[src/rtl/fetch_pkg.sv]
// Shared types and constants for the fetch stage.
// Entry layout, FSM state encoding, NOP word and instruction size.
package fetch_pkg;

    localparam int FETCH_PC_WIDTH = 64;
    localparam int INSTR_BYTES    = 4;
    localparam logic [31:0] INSTR_NOP = 32'h0000_0013;

    typedef struct packed {
        logic [FETCH_PC_WIDTH-1:0] pc;
        logic [31:0]               instr;
    } fetch_entry_t;

    typedef enum logic [1:0] {
        S_IDLE  = 2'd0,
        S_RUN   = 2'd1,
        S_FLUSH = 2'd2
    } fetch_state_t;

endpackage

[src/rtl/fetch_fifo.sv]
// Fetch buffer: circular FIFO of {pc, instr} entries.
// Ports: push/push_data, pop, flush (clears), head, full, empty.
module fetch_fifo
    import fetch_pkg::*;
#(
    parameter int  DEPTH   = 2,
    parameter type entry_t = fetch_entry_t
) (
    input  logic   clk,
    input  logic   rst_n,
    input  logic   push,
    input  entry_t push_data,
    input  logic   pop,
    input  logic   flush,
    output entry_t head,
    output logic   full,
    output logic   empty
);

    localparam int PW = $clog2(DEPTH);
    localparam logic [PW:0] ONE = (PW+1)'(1);

    // Pointers carry one extra MSB so full and empty differ.
    logic [PW:0] wptr_q, wptr_d;
    logic [PW:0] rptr_q, rptr_d;
    entry_t      mem_q [DEPTH];

    always_comb begin
        wptr_d = wptr_q;
        rptr_d = rptr_q;
        if (flush) begin
            wptr_d = '0;
            rptr_d = '0;
        end else begin
            if (push) wptr_d = wptr_q + ONE;
            if (pop)  rptr_d = rptr_q + ONE;
        end
    end

    always_ff @(posedge clk or negedge rst_n) begin
        if (!rst_n) begin
            wptr_q <= '0;
            rptr_q <= '0;
        end else begin
            wptr_q <= wptr_d;
            rptr_q <= rptr_d;
        end
    end

    // Storage needs no reset; empty gates everything downstream.
    always_ff @(posedge clk) begin
        if (push && !flush) mem_q[wptr_q[PW-1:0]] <= push_data;
    end

    assign head  = mem_q[rptr_q[PW-1:0]];
    assign empty = (wptr_q == rptr_q);
    assign full  = (wptr_q[PW] != rptr_q[PW]) &&
                   (wptr_q[PW-1:0] == rptr_q[PW-1:0]);

endmodule

[src/rtl/fetch_unit.sv]
// PC generator and fetch buffer feeding decode over valid/ready.
// Ports: fetch_en, imem_pc/imem_instr, redirect_*, out_valid/ready/pc/instr.
module fetch_unit
    import fetch_pkg::*;
#(
    parameter int                  PC_WIDTH   = 64,
    parameter int                  ADDR_WIDTH = 10,
    parameter logic [PC_WIDTH-1:0] RESET_PC   = '0,
    parameter int                  BUF_DEPTH  = 2
) (
    input  logic                clk,
    input  logic                rst_n,
    input  logic                fetch_en,
    output logic [PC_WIDTH-1:0] imem_pc,
    input  logic [31:0]         imem_instr,
    input  logic                redirect_valid,
    input  logic [PC_WIDTH-1:0] redirect_pc,
    output logic                out_valid,
    input  logic                out_ready,
    output logic [PC_WIDTH-1:0] out_pc,
    output logic [31:0]         out_instr
);

    if (ADDR_WIDTH + 2 > PC_WIDTH) begin : g_bad_addr
        $error("ADDR_WIDTH too large for PC_WIDTH");
    end
    if (BUF_DEPTH < 2 || (BUF_DEPTH & (BUF_DEPTH - 1)) != 0) begin : g_bad_depth
        $error("BUF_DEPTH must be a power of two >= 2");
    end

    typedef struct packed {
        logic [PC_WIDTH-1:0] pc;
        logic [31:0]         instr;
    } entry_t;

    localparam logic [PC_WIDTH-1:0] STEP = PC_WIDTH'(INSTR_BYTES);

    fetch_state_t        state_q, state_d;
    logic [PC_WIDTH-1:0] pc_q, pc_d;
    logic                push, pop, full, empty;
    entry_t              push_data, head;
    logic                unused_redir_lsb;

    assign unused_redir_lsb = ^redirect_pc[1:0];

    assign pop  = !empty && out_ready;
    assign push = (state_q == S_RUN) && !redirect_valid && (!full || pop);
    assign push_data = '{pc: pc_q, instr: imem_instr};

    always_comb begin
        state_d = state_q;
        unique case (state_q)
            S_IDLE:  if (!redirect_valid && fetch_en) state_d = S_RUN;
            S_RUN: begin
                if (redirect_valid) state_d = S_FLUSH;
                else if (!fetch_en) state_d = S_IDLE;
            end
            S_FLUSH: begin
                if (!redirect_valid) state_d = fetch_en ? S_RUN : S_IDLE;
            end
            default: state_d = S_IDLE;
        endcase
    end

    always_comb begin
        pc_d = pc_q;
        if (redirect_valid) pc_d = {redirect_pc[PC_WIDTH-1:2], 2'b00};
        else if (push)      pc_d = pc_q + STEP;
    end

    always_ff @(posedge clk or negedge rst_n) begin
        if (!rst_n) begin
            state_q <= S_IDLE;
            pc_q    <= RESET_PC;
        end else begin
            state_q <= state_d;
            pc_q    <= pc_d;
        end
    end

    // A pop coinciding with a redirect is swallowed by the flush.
    fetch_fifo #(
        .DEPTH   (BUF_DEPTH),
        .entry_t (entry_t)
    ) u_fifo (
        .clk       (clk),
        .rst_n     (rst_n),
        .push      (push),
        .push_data (push_data),
        .pop       (pop),
        .flush     (redirect_valid),
        .head      (head),
        .full      (full),
        .empty     (empty)
    );

    assign imem_pc   = pc_q;
    assign out_valid = !empty;
    assign out_pc    = empty ? '0 : head.pc;
    assign out_instr = empty ? INSTR_NOP : head.instr;

endmodule

[config.mk]
export PLATFORM = ihp-sg13g2
export DESIGN_NAME = fetch_unit
export DESIGN_NICKNAME = d
export VERILOG_FILES = /design/src/rtl/fetch_pkg.sv /design/src/rtl/fetch_fifo.sv /design/src/rtl/fetch_unit.sv
export SDC_FILE = /design/constraint.sdc
export NUM_CORES = 1
export LEC_CHECK = 0
export BUFFER_PORTS_ARGS = -buffer_cell sg13g2_buf_2
export CAP_MARGIN = 20
export CORE_ASPECT_RATIO = 0.6
export CORE_MARGIN = 20
export CORE_UTILIZATION = 40
export DETAILED_ROUTE_END_ITERATION = 7
export PLACE_DENSITY_LB_ADDON = 0.1
export SETUP_SLACK_MARGIN = 0.02
export SLEW_MARGIN = 10
export SYNTH_ARGS = -nofsm -noshare
export SYNTH_HDL_FRONTEND = slang
export SYNTH_SLANG_ARGS = --single-unit
[constraint.sdc]
create_clock -name clk -period 1.95 [get_ports clk]
set_clock_uncertainty 0.05 [all_clocks]
set_input_delay 0.2925 -clock clk [delete_from_list [all_inputs] [get_ports clk]]
set_output_delay 0.2925 -clock clk [all_outputs]
set_load 0.03 [all_outputs]
Word level (Yosys, flattened, before mapping). Memory sizes are Yosys's and may differ from the RTL's. Cells that the tools add are included.

Bits in registers: 70. Logic and storage cells: 46. Output and inout bits: 161. Input bits: 101. Memories: 1. Memory bits (writable): 192.

Memory list: u_fifo.mem_q (words 2, width 96, rd ports 1, clocked after Yosys merged registers in 0, write ports 1, line fetch_fifo.sv:26) `entry_t mem_q [DEPTH];`.

$add $sub $neg: 3. Reduce and logical (&&, ||, !) cells: 14. Muxes and demuxes: 16. Equality and inequality tests: 8.

Operators with widths (count): $mux W64 (3); $add A64 B3 Y64 const B (1); $mux W32 (1); $mux W2 (8); $logic_and A1 B1 Y1 (6); $pmux W2 S3 (1); $add A2 B1 Y2 const B (2); $ne A2 B2 Y1 const B (2); $reduce_bool A2 Y1 (2); $logic_not A1 Y1 (3); $mux W1 (3); $ne A3 B3 Y1 const B (1); $reduce_and A3 Y1 (1); $eq A2 B1 Y1 const B (1); $eq A2 B2 Y1 (1); $eq A2 B2 Y1 const B (1); $logic_not A2 Y1 (1); $eq A1 B1 Y1 (1); $logic_or A1 B1 Y1 (1); $ne A1 B1 Y1 (1).

Depth between registers and ports, before layout. Gate-level depths: netlist (run 1).

Depth after elaboration: 8. Gate-level depth with buffers: 10. Gate-level depth less buffers: 6.

By module. A second synthesis (run 1) with hierarchy kept.

Cells, all modules: 1057. Area total of the unflattened synthesis: 23387.6 um2.

Modules (own cells, without submodules): fetch_fifo (cells an instance 535, times used 1, area each 15772.6 um2, sequential area each 9601.8 um2); fetch_unit (cells an instance 522, times used 1, area each 7615.0 um2, sequential area each 3135.3 um2).

Worst setup path before layout (run 1). No wires, ideal clock.

Path kind: reg2reg. Start: register pc_q[34] (netlist: imem_pc[34]). End: register pc_q[60] (netlist: imem_pc[60]). Path slack: 0.343 ns. Library setup time: 0.122 ns. Data required time: 1.778 ns. Arrival: 1.435 ns. Path buffers: 3. Clock period less this slack: 1.607 ns. Cell stages (with the launch flop): 9. Path through: dfrbpq_1 > buf_8 > nand4_1 > buf_4 > nor4_2 > buf_8 > nand2_1 > nor4_1 > mux2_1.

Cells in the longest elaborated chain, start to end: 3.

Ends and longest elaborated chain: start, declared (line fetch_unit.sv:39) `logic [PC_WIDTH-1:0] pc_q, pc_d;`; start signal, assigned (line fetch_unit.sv:77) `pc_q <= pc_d;`; $add A64 B3 Y64 (line fetch_unit.sv:68) `else if (push) pc_d = pc_q + STEP;`; $mux W64 (line fetch_unit.sv:68); $mux W64 (line fetch_unit.sv:67) `if (redirect_valid) pc_d = {redirect_pc[PC_WIDTH-1:2], 2'b00};`.

No other way between the ends. The select of a mux whose other input is x is not followed. A chain may end at the register's enable or synchronous reset.

Worst setup path in the final report (run 1).
Start: register pc_q[29] (netlist: imem_pc[29]). End: register pc_q[57] (netlist: imem_pc[57]).

Same word-level chain as after synthesis.

==> results of run 1 <==
path summary, 6_finish.rpt:
check / from / endpoint
min: fetch_en / state_q[0]
max reg2reg: imem_pc[29] / imem_pc[57]
min in group asynchronous: rst_n / imem_pc[40]
max: imem_pc[29] / imem_pc[57]
min reg2reg: u_fifo.mem_q[0][50] / u_fifo.mem_q[0][50]
max in group asynchronous: rst_n / imem_pc[4]
stage by stage:
stage	power, W	area [sq um]	worst slack, ns	hold slack (ns)	cells
floorplan	0.01144	25500	0.3431	0.2296	1508
global placement	0.01253	28040	0.1058	0.2554	1809
detailed placement	0.01260	28040	0.07208	0.2536	1809
global route	0.01793	29980	0.01062	0.1018	1853
finish	0.01718	29980	0.1820	0.1350	1853
CTS	0.01732	29910	0.02635	0.09341	1850
placed cells by master (no fill, tap or decap), types with 8 or more instances in the layout:
cell and count:
buf_2 285, dfrbpq_1 255, mux2_1 199, tiehi 188, buf_1 149, nor2b_1 126
nor2_1 115, a21oi_1 99, nand3_1 65, nand2_1 59, o21ai_1 57, buf_16 41
nand4_1 33, nor4_1 23, inv_1 19, xnor2_1 17, nor3_1 17, or4_1 16
a22oi_1 13, or3_1 8
final cells by class:
cell class,count,area [sq um]
fill,3363,28700
sequential,256,12540
multi-input combinational,900,10210
timing repair buffer,445,3872
clock buffer,41,1860
tie,192,1393
inverter,19,103.4
cell usage after synthesis, drive strengths merged (8+ instances only):
master	instances
nand3	65
mux2	199
a22oi	13
inv	19
nor2	116
dfrbpq	256
nor4	29
nor3	19
nor2b	126
xnor2	17
a21oi	99
buf	141
nand4	33
o21ai	57
nand2	59
or4	16
or3	8
cell families after synthesis:
group,Yosys count,synth area share (%)
AO/OA/AOI/OAI,177,6.897
XOR/XNOR,23,1.384
flip-flops,256,52.00
buffers and inverters,160,5.725
other,2,0.06019
multiplexers,199,14.97
AND/OR/NAND/NOR,501,18.96
worst min-delay path, delay by kind of cell:
family                 cells  cell delay (ns)
buffers and inverters      1             0.06
AO/OA/AOI/OAI              1             0.03
AND/OR/NAND/NOR            1             0.03
routing by layer:
metal	GRT usage (%)	vias to the layer above	share of wire, %
Metal2	20.18	4747	51
Metal3	15.46	123	48
Metal4	0.06891	2	1.1
Metal5	0	-	0.011
Metal1	-	5644	-
state kept, by name, indices dropped and copies added, names as in the netlist:
signal         cells
state_q            2
u_fifo.rptr_q      2
imem_pc           62
u_fifo.mem_q     188
u_fifo.wptr_q      2
what timing repair did:
| action | 4_1_cts | 5_1_grt |
|---|---|---|
| gates resized for setup | 6 | 9 |
| gates cloned | 0 | 0 |
| setup buffers | 0 | 3 |
| pin swaps | 0 | 2 |
| setup endpoints to repair | 19 | 111 |
report_power, final:
group	switching (W)	internal [W]
sequential	0.000483	0.00880
combinational	0.00172	0.00151
clock	0.00161	0.00306
total	0.00381	0.0134
==> results.cfg, run 1 <==
[finish]
syn_to_final_growth_pct = 24.30
nNetsFinal = 1956
drive_above_1_share_pct = 18.73
n_antenna_cell = 0
fin_util_pct = 51.09

[critical_path]
path_depth = 8
crit_family = simple AND/OR/NAND/NOR gates
setup.worst_path.class = reg -> reg
cpMaxStageDelayCell = dfrbpq_1
r2r_slack_ns = 0.18
rr_worst_depth = 8
cpPeakStageDelay_ns = 0.25
cp.arrival_ns = 1.86
end_kind = flip-flop
cpMostUsedCell = buf_1
startpoint_type = flip-flop
path_buf_inv = 3
worstPathRequired_ns = 2.04
path_cells = nand4_1 -> buf_1 -> nor4_2 -> buf_1 -> buf_1 -> nand4_1 -> or4_1 -> nand3_1
worst-path-max-fanout = 8

[timing]
clock.fmax_mhz = 565.6
drv_fanout = 0
min_period_ns = 1.768
slew_headroom_pct = 87.06
tightest_slew_ns = 0.3243
tns_ns = 0
period_share_pct = 90.66
finalSetupViolCount = 0
hold_violations = 0
rsz0062_at_grt = yes
drv_slew = 0

[global_route]
first_global_vias = 11405
grt_first_pass_wirelength_um = 83480
gr-total-overflow = 0
track_usage_pct = 8.804
antenna_found_initial = 0
grt_max_degree = 9

[route]
postRouteAntennaNets = 0
firstDrtPassIters = 5
drc = 0
wirelength_um = 55640
wl_metal4_um = 629
drt_iter0_drc = 493
vias = 10516
post_drt_wl_per_cell_um = 30.02
via_per_inst = 5.675
dr_wl_metal3_um = 26640
wl_metal2_um = 28360

[clock_tree]
cts_num_sinks = 256
root_buffer = buf_16
cts_buffers = 41
clkSlewWorstSetupHoldPaths_ns = 0.02
tritoncts = built
worstSkewPairLatency_ns = 0.27
cts_buffer_depth = 3
h-tree-depth = 3
holdBufCountCts = 0

[power_and_ir_drop]
ir_worst_vdd_uv = 5709
p_per_area_mw_per_mm2 = 573.2
p_leak_nw = 1964

[floorplanning]
dieArea_sq_mm = 0.08218
die_width_um = 357.0
num_rows = 49
ioPinCount = 262
die_y_um = 230.2
start_util_pct = 41.10
tapCellCount = 0
core_sq_mm = 0.05868

[placement]
io_buffers = 255
dp_hpwl_um = 44200
gp_congestion = 0.5224

[flow_run]
max_cap_violations = 0

[synth]
yosysSeqAreaShare_pct = 52.00
synth_cells = 1318
yosys.area.top_type = dfrbpq_1
avgSynthCellArea_sq_um = 18.30
synth_flop_cell = dfrbpq_1
yosysTopAreaCellShare_pct = 52.00
synthesis.area_sq_mm = 0.02412
yosys-top-cells-area = dfrbpq_1 (52%), mux2_1 (15%), nor2b_1 (4.7%)
ys_ff_latch = 256
ys_types = 33
synth_warnings = 1

[hold_path]
hold_path.class = in -> reg
min_path_cells = 3

[status]
status = finished clean
(Power assumes the default switching activity.)
==> run 2: changes to the inputs <==
==> constraint.sdc (replaced) <==
create_clock -name clk -period 2.3 [get_ports clk]
set_clock_uncertainty 0.05 [all_clocks]
set_input_delay 0.345 -clock clk [delete_from_list [all_inputs] [get_ports clk]]
set_output_delay 0.345 -clock clk [all_outputs]
set_load 0.03 [all_outputs]
==> results.cfg, run 2 (synthesis gave the netlist of run 1 again) <==
[status]
status = finished clean

[clock_tree]
h-tree-depth = 3
holdBufCountCts = 0
worstSkewPairLatency_ns = 0.26
cts_buffers = 41
cts_buffer_depth = 3
clkSlewWorstSetupHoldPaths_ns = 0.02
tritoncts = built
cts_num_sinks = 256
root_buffer = buf_16

[critical_path]
r2r-end = imem_pc[50]
startpoint_type = flip-flop
worstPathRequired_ns = 1.90
rr_worst_depth = 8
worst-path-max-fanout = 8
critPathCapture = out_instr[5]
r2r_slack_ns = 0.37
cp-startpoint = u_fifo.rptr_q[0]
r2r-start = imem_pc[7]
setup.worst_path.class = reg -> out
cp.arrival_ns = 1.65
end_kind = output pin

[finish]
finalInstanceArea_sq_mm = 0.02968
fillers = 3390
n_antenna_cell = 0
final_cell_mix = buf_2 (277), dfrbpq_1 (256), mux2_1 (199), tiehi (188), buf_1 (134)
nNetsFinal = 1929
drive_above_1_share_pct = 18.13
largest_reg_flops = 188
mostFrequentLayoutCell = buf_2
final_cells = 1826
syn_to_final_growth_pct = 23.08

[power_and_ir_drop]
p_per_area_mw_per_mm2 = 488.4
switchingPower_w = 0.003207
pwr-share-comb_pct = 18.3
total_power_w = 0.01450
sw_frac_of_total_pct = 22.12
p_leak_nw = 1976
clock_power_share_pct = 27.2
seqPwrFrac_pct = 54.5
p_int_w = 0.01129
ir_worst_vdd_uv = 5740

[route]
drc = 0
wirelength_um = 54890
vias = 10328
drt_iter0_drc = 458
post_drt_wl_per_cell_um = 30.06
via_per_inst = 5.656
postRouteAntennaNets = 0
firstDrtPassIters = 5

[global_route]
track_usage_pct = 8.703
antenna_found_initial = 0
grt_max_degree = 9
gr-total-overflow = 0
grt_first_pass_wirelength_um = 82420
first_global_vias = 11219

[timing]
slew_headroom_pct = 82.34
tightest_slew_ns = 0.4428
drv_fanout = 0
min_period_ns = 2.042
clock.fmax_mhz = 489.7
rsz0062_at_grt = no
finalSetupViolCount = 0
period_share_pct = 88.79
tns_ns = 0
worst_slack_ns = 0.2578
hold_violations = 0
drv_slew = 0

[floorplanning]
dieArea_sq_mm = 0.08218
die_width_um = 357.0
die_y_um = 230.2
ioPinCount = 262
tapCellCount = 0
start_util_pct = 41.10
core_sq_mm = 0.05868
num_rows = 49

[placement]
place_ws_ns = 0.3518
io_buffers = 255
dp_hpwl_um = 43900
gp_congestion = 0.5228
numPlacedInstances = 1785
placed_area_sq_mm = 0.02782

[hold_path]
hold_path.class = in -> reg
min_from = fetch_en

[flow_run]
max_cap_violations = 0
==> run 2: worst max-delay path, cell delays in order, from the launching register on <==
cell,delay [ns]
dfrbpq_1,0.28
buf_2,0.18
buf_1,0.14
buf_1,0.15
buf_1,0.17
buf_1,0.17
nor2b_1,0.06
a21oi_1,0.08
nor2_1,0.05
buf_2,0.12
==> run 2: final cells by class <==
cell class / instances / area [sq um] / area share, %
sequential: 256 / 12540 / 42.25
multi-input combinational: 900 / 10180 / 34.30
timing repair buffer: 418 / 3605 / 12.15
clock buffer: 41 / 1860 / 6.265
tie: 192 / 1393 / 4.694
inverter: 19 / 103.4 / 0.3484
==> run 2: worst min path at each step <==
| stage | to | slack, ns | cells after the start |
|---|---|---|---|
| CTS | state_q[0] | 0.14 | 3 |
| detailed placement | u_fifo.mem_q[0][54] | 0.26 | 1 |
| finish | state_q[0] | 0.19 | 3 |
| floorplan | state_q[0] | 0.23 | 1 |
| global route | state_q[0] | 0.15 | 3 |
| global placement | u_fifo.mem_q[0][40] | 0.26 | 1 |
==> run 2: per-stage QoR <==
step	hold WS [ns]	util, %
global route	0.1464	50.59
floorplan	0.2296	-
detailed placement	0.2574	47.41
finish	0.1866	50.59
global placement	0.2561	47.41
CTS	0.1441	50.58
==> run 2: metal layers <==
| metal | vias up | GRT usage [%] | wire, um |
|---|---|---|---|
| Metal1 | 5591 | - | - |
| Metal2 | 4633 | 20.35 | 28500 |
| Metal3 | 104 | 15.02 | 25930 |
| Metal4 | 0 | 0 | 462 |
| Metal5 | - | 0 | 0 |
==> run 2: power groups by stage <==
stage | Sequential, W | Clock (W) | Combinational [W]
finish | 0.00790 | 0.00395 | 0.00265
global route | 0.00801 | 0.00417 | 0.00293
detailed placement | 0.00796 | 0 | 0.00267
CTS | 0.00791 | 0.00401 | 0.00269
floorplan | 0.00785 | 0 | 0.00185
global placement | 0.00793 | 0 | 0.00265
==> run 2: repair_timing <==
action,CTS,global route
setup endpoints to repair,0,8
setup buffers,0,0
gates resized for setup,0,2
==> run 3: changes to the inputs <==
--- a/config.mk
+++ b/config.mk
@@ -5,12 +5,12 @@
 export SDC_FILE = /design/constraint.sdc
 export NUM_CORES = 1
 export LEC_CHECK = 0
-export BUFFER_PORTS_ARGS = -buffer_cell sg13g2_buf_2
 export CAP_MARGIN = 20
 export CORE_ASPECT_RATIO = 0.6
 export CORE_MARGIN = 20
 export CORE_UTILIZATION = 40
 export DETAILED_ROUTE_END_ITERATION = 7
+export DONT_BUFFER_PORTS = 1
 export PLACE_DENSITY_LB_ADDON = 0.1
 export SETUP_SLACK_MARGIN = 0.02
 export SLEW_MARGIN = 10
==> results.cfg, run 3 (synthesis gave the netlist of run 1 again) <==
[global_route]
antenna_found_initial = 0
grt_max_degree = 155
track_usage_pct = 8.601
grt_first_pass_wirelength_um = 80780
first_global_vias = 10567
gr-total-overflow = 0

[status]
status = finished clean

[route]
vias = 9823
firstDrtPassIters = 4
drc = 0
drt_iter0_drc = 317
via_per_inst = 5.986
wirelength_um = 53950
postRouteAntennaNets = 0
post_drt_wl_per_cell_um = 32.88

[critical_path]
cpMostUsedCell = buf_1
worst-path-max-fanout = 8
rr_worst_depth = 5
cpMaxStageDelayCell = dfrbpq_1
cp.arrival_ns = 1.63
path_cells = buf_1 -> buf_1 -> buf_1 -> buf_1 -> a21oi_1 -> nor2_1 -> buf_4
setup.worst_path.class = reg -> out
cpPeakStageDelay_ns = 0.25
startpoint_type = flip-flop
end_kind = output pin
worstPathRequired_ns = 1.90

[clock_tree]
root_buffer = buf_16
cts_buffer_depth = 3
tritoncts = built
cts_buffers = 41
cts_num_sinks = 256
worstSkewPairLatency_ns = 0.26
holdBufCountCts = 0
postCtsSetupBuffers = 0
clkSlewWorstSetupHoldPaths_ns = 0.03
h-tree-depth = 3

[floorplanning]
ioPinCount = 262
num_rows = 49
die_width_um = 357.0
dieArea_sq_mm = 0.08218
die_y_um = 230.2
tapCellCount = 0
core_sq_mm = 0.05868
start_util_pct = 41.10

[placement]
gp_congestion = 0.5209
io_buffers = 0
numPlacedInstances = 1600
dp_hpwl_um = 41890

[power_and_ir_drop]
switchingPower_w = 0.003138
ir_worst_vdd_uv = 5117
p_leak_nw = 2066
seqPwrFrac_pct = 54.8
clock_power_share_pct = 27.5
p_int_w = 0.01128
sw_frac_of_total_pct = 21.76
p_per_area_mw_per_mm2 = 508.5
pwr-share-comb_pct = 17.7

[timing]
slew_headroom_pct = 82.79
tightest_slew_ns = 0.4314
drv_slew = 0
min_period_ns = 2.029
hold_violations = 0
clock.fmax_mhz = 492.9
period_share_pct = 88.21
drv_fanout = 0
tns_ns = 0
finalSetupViolCount = 0
rsz0062_at_grt = no

[finish]
drive_above_1_share_pct = 8.227
nNetsFinal = 1744
final_cells = 1641
syn_to_final_growth_pct = 17.60
multi_input_area_sq_mm = 0.01018
n_antenna_cell = 0
mostFrequentLayoutCell = dfrbpq_1
fillers = 3338
largest_reg_flops = 188
seq_area_sq_mm = 0.01254
final_cell_mix = dfrbpq_1 (256), mux2_1 (199), tiehi (188), buf_1 (146), nor2b_1 (126)

[flow_run]
max_cap_violations = 0

[hold_path]
hold_path.class = in -> async
## run 3: cell count changes in the layout (fill, tap and decap cells not counted)
| cell | previous run | this run |
|---|---|---|
| nor2_1 | 116 | 115 |
| nor2_2 | 0 | 1 |
| buf_8 | 2 | 3 |
| buf_4 | 5 | 71 |
| buf_2 | 277 | 13 |
| buf_1 | 134 | 146 |
## run 3: through the flow
stage / total power [W] / area, sq um / worst slack [ns] / util (%) / hold slack (ns)
after floorplan: 0.009696 / 25500 / 0.6931 / - / 0.2296
after global routing: 0.01500 / 28360 / 0.05591 / 48.33 / 0.09371
after detailed placement: 0.01054 / 26500 / 0.2736 / 45.16 / 0.2573
final: 0.01442 / 28360 / 0.2713 / 48.33 / 0.1254
after global placement: 0.01050 / 26500 / 0.3038 / 45.16 / 0.2495
after CTS: 0.01454 / 28360 / 0.1397 / 48.33 / 0.08320
## run 3: worst paths after layout
check | start | to | slack [ns]
max in group asynchronous | rst_n | imem_pc[2] | 1.98
min | rst_n | imem_pc[38] | 0.13
min in group clk | fetch_en | state_q[0] | 0.13
min reg2reg | u_fifo.mem_q[0][54] | u_fifo.mem_q[0][54] | 0.26
max | u_fifo.rptr_q[0] | out_pc[41] | 0.27
max reg2reg | imem_pc[35] | imem_pc[56] | 0.32
## run 3: power by group through the flow
| stage | Clock (W) | Sequential (W) | Combinational, W |
|---|---|---|---|
| 2_1_floorplan | 0 | 0.00785 | 0.00185 |
| 3_3_place_gp | 0 | 0.00793 | 0.00257 |
| 3_5_place_dp | 0 | 0.00795 | 0.00259 |
| 4_1_cts | 0.00402 | 0.00791 | 0.00261 |
| 5_1_grt | 0.00417 | 0.00800 | 0.00283 |
| 6_report | 0.00396 | 0.00790 | 0.00256 |
## run 3: cell type report
class                   instances  share of cell area (%)
flip-flops and latches        256                   44.22
repair buffers                233                   8.035
inverters                      19                  0.3647
tie cells                     192                   4.913
multi-input cells             900                   35.91
clock buffers                  41                   6.557
## run 3: metal layers
metal | share of wire (%) | wire (um) | up-vias | track usage (%)
Metal1 | - | - | 5216 | -
Metal2 | 50 | 27180 | 4500 | 19.53
Metal3 | 49 | 26200 | 105 | 15.30
Metal4 | 1.0 | 564 | 2 | 0
Metal5 | 0.0056 | 3 | - | 0
## run 3: timing repair
action	CTS	global route
endpoints found under the hold margin	0	0
setup endpoints to repair	0	6
resized for setup	0	1
## run 3: worst max-delay path: cells and delay by family (launching register included)
| kind | cells | cell delay (ns) |
|---|---|---|
| buffers and inverters | 5 | 0.93 |
| flip-flops | 1 | 0.25 |
| AO/OA/AOI/OAI | 1 | 0.10 |
| AND/OR/NAND/NOR | 1 | 0.08 |
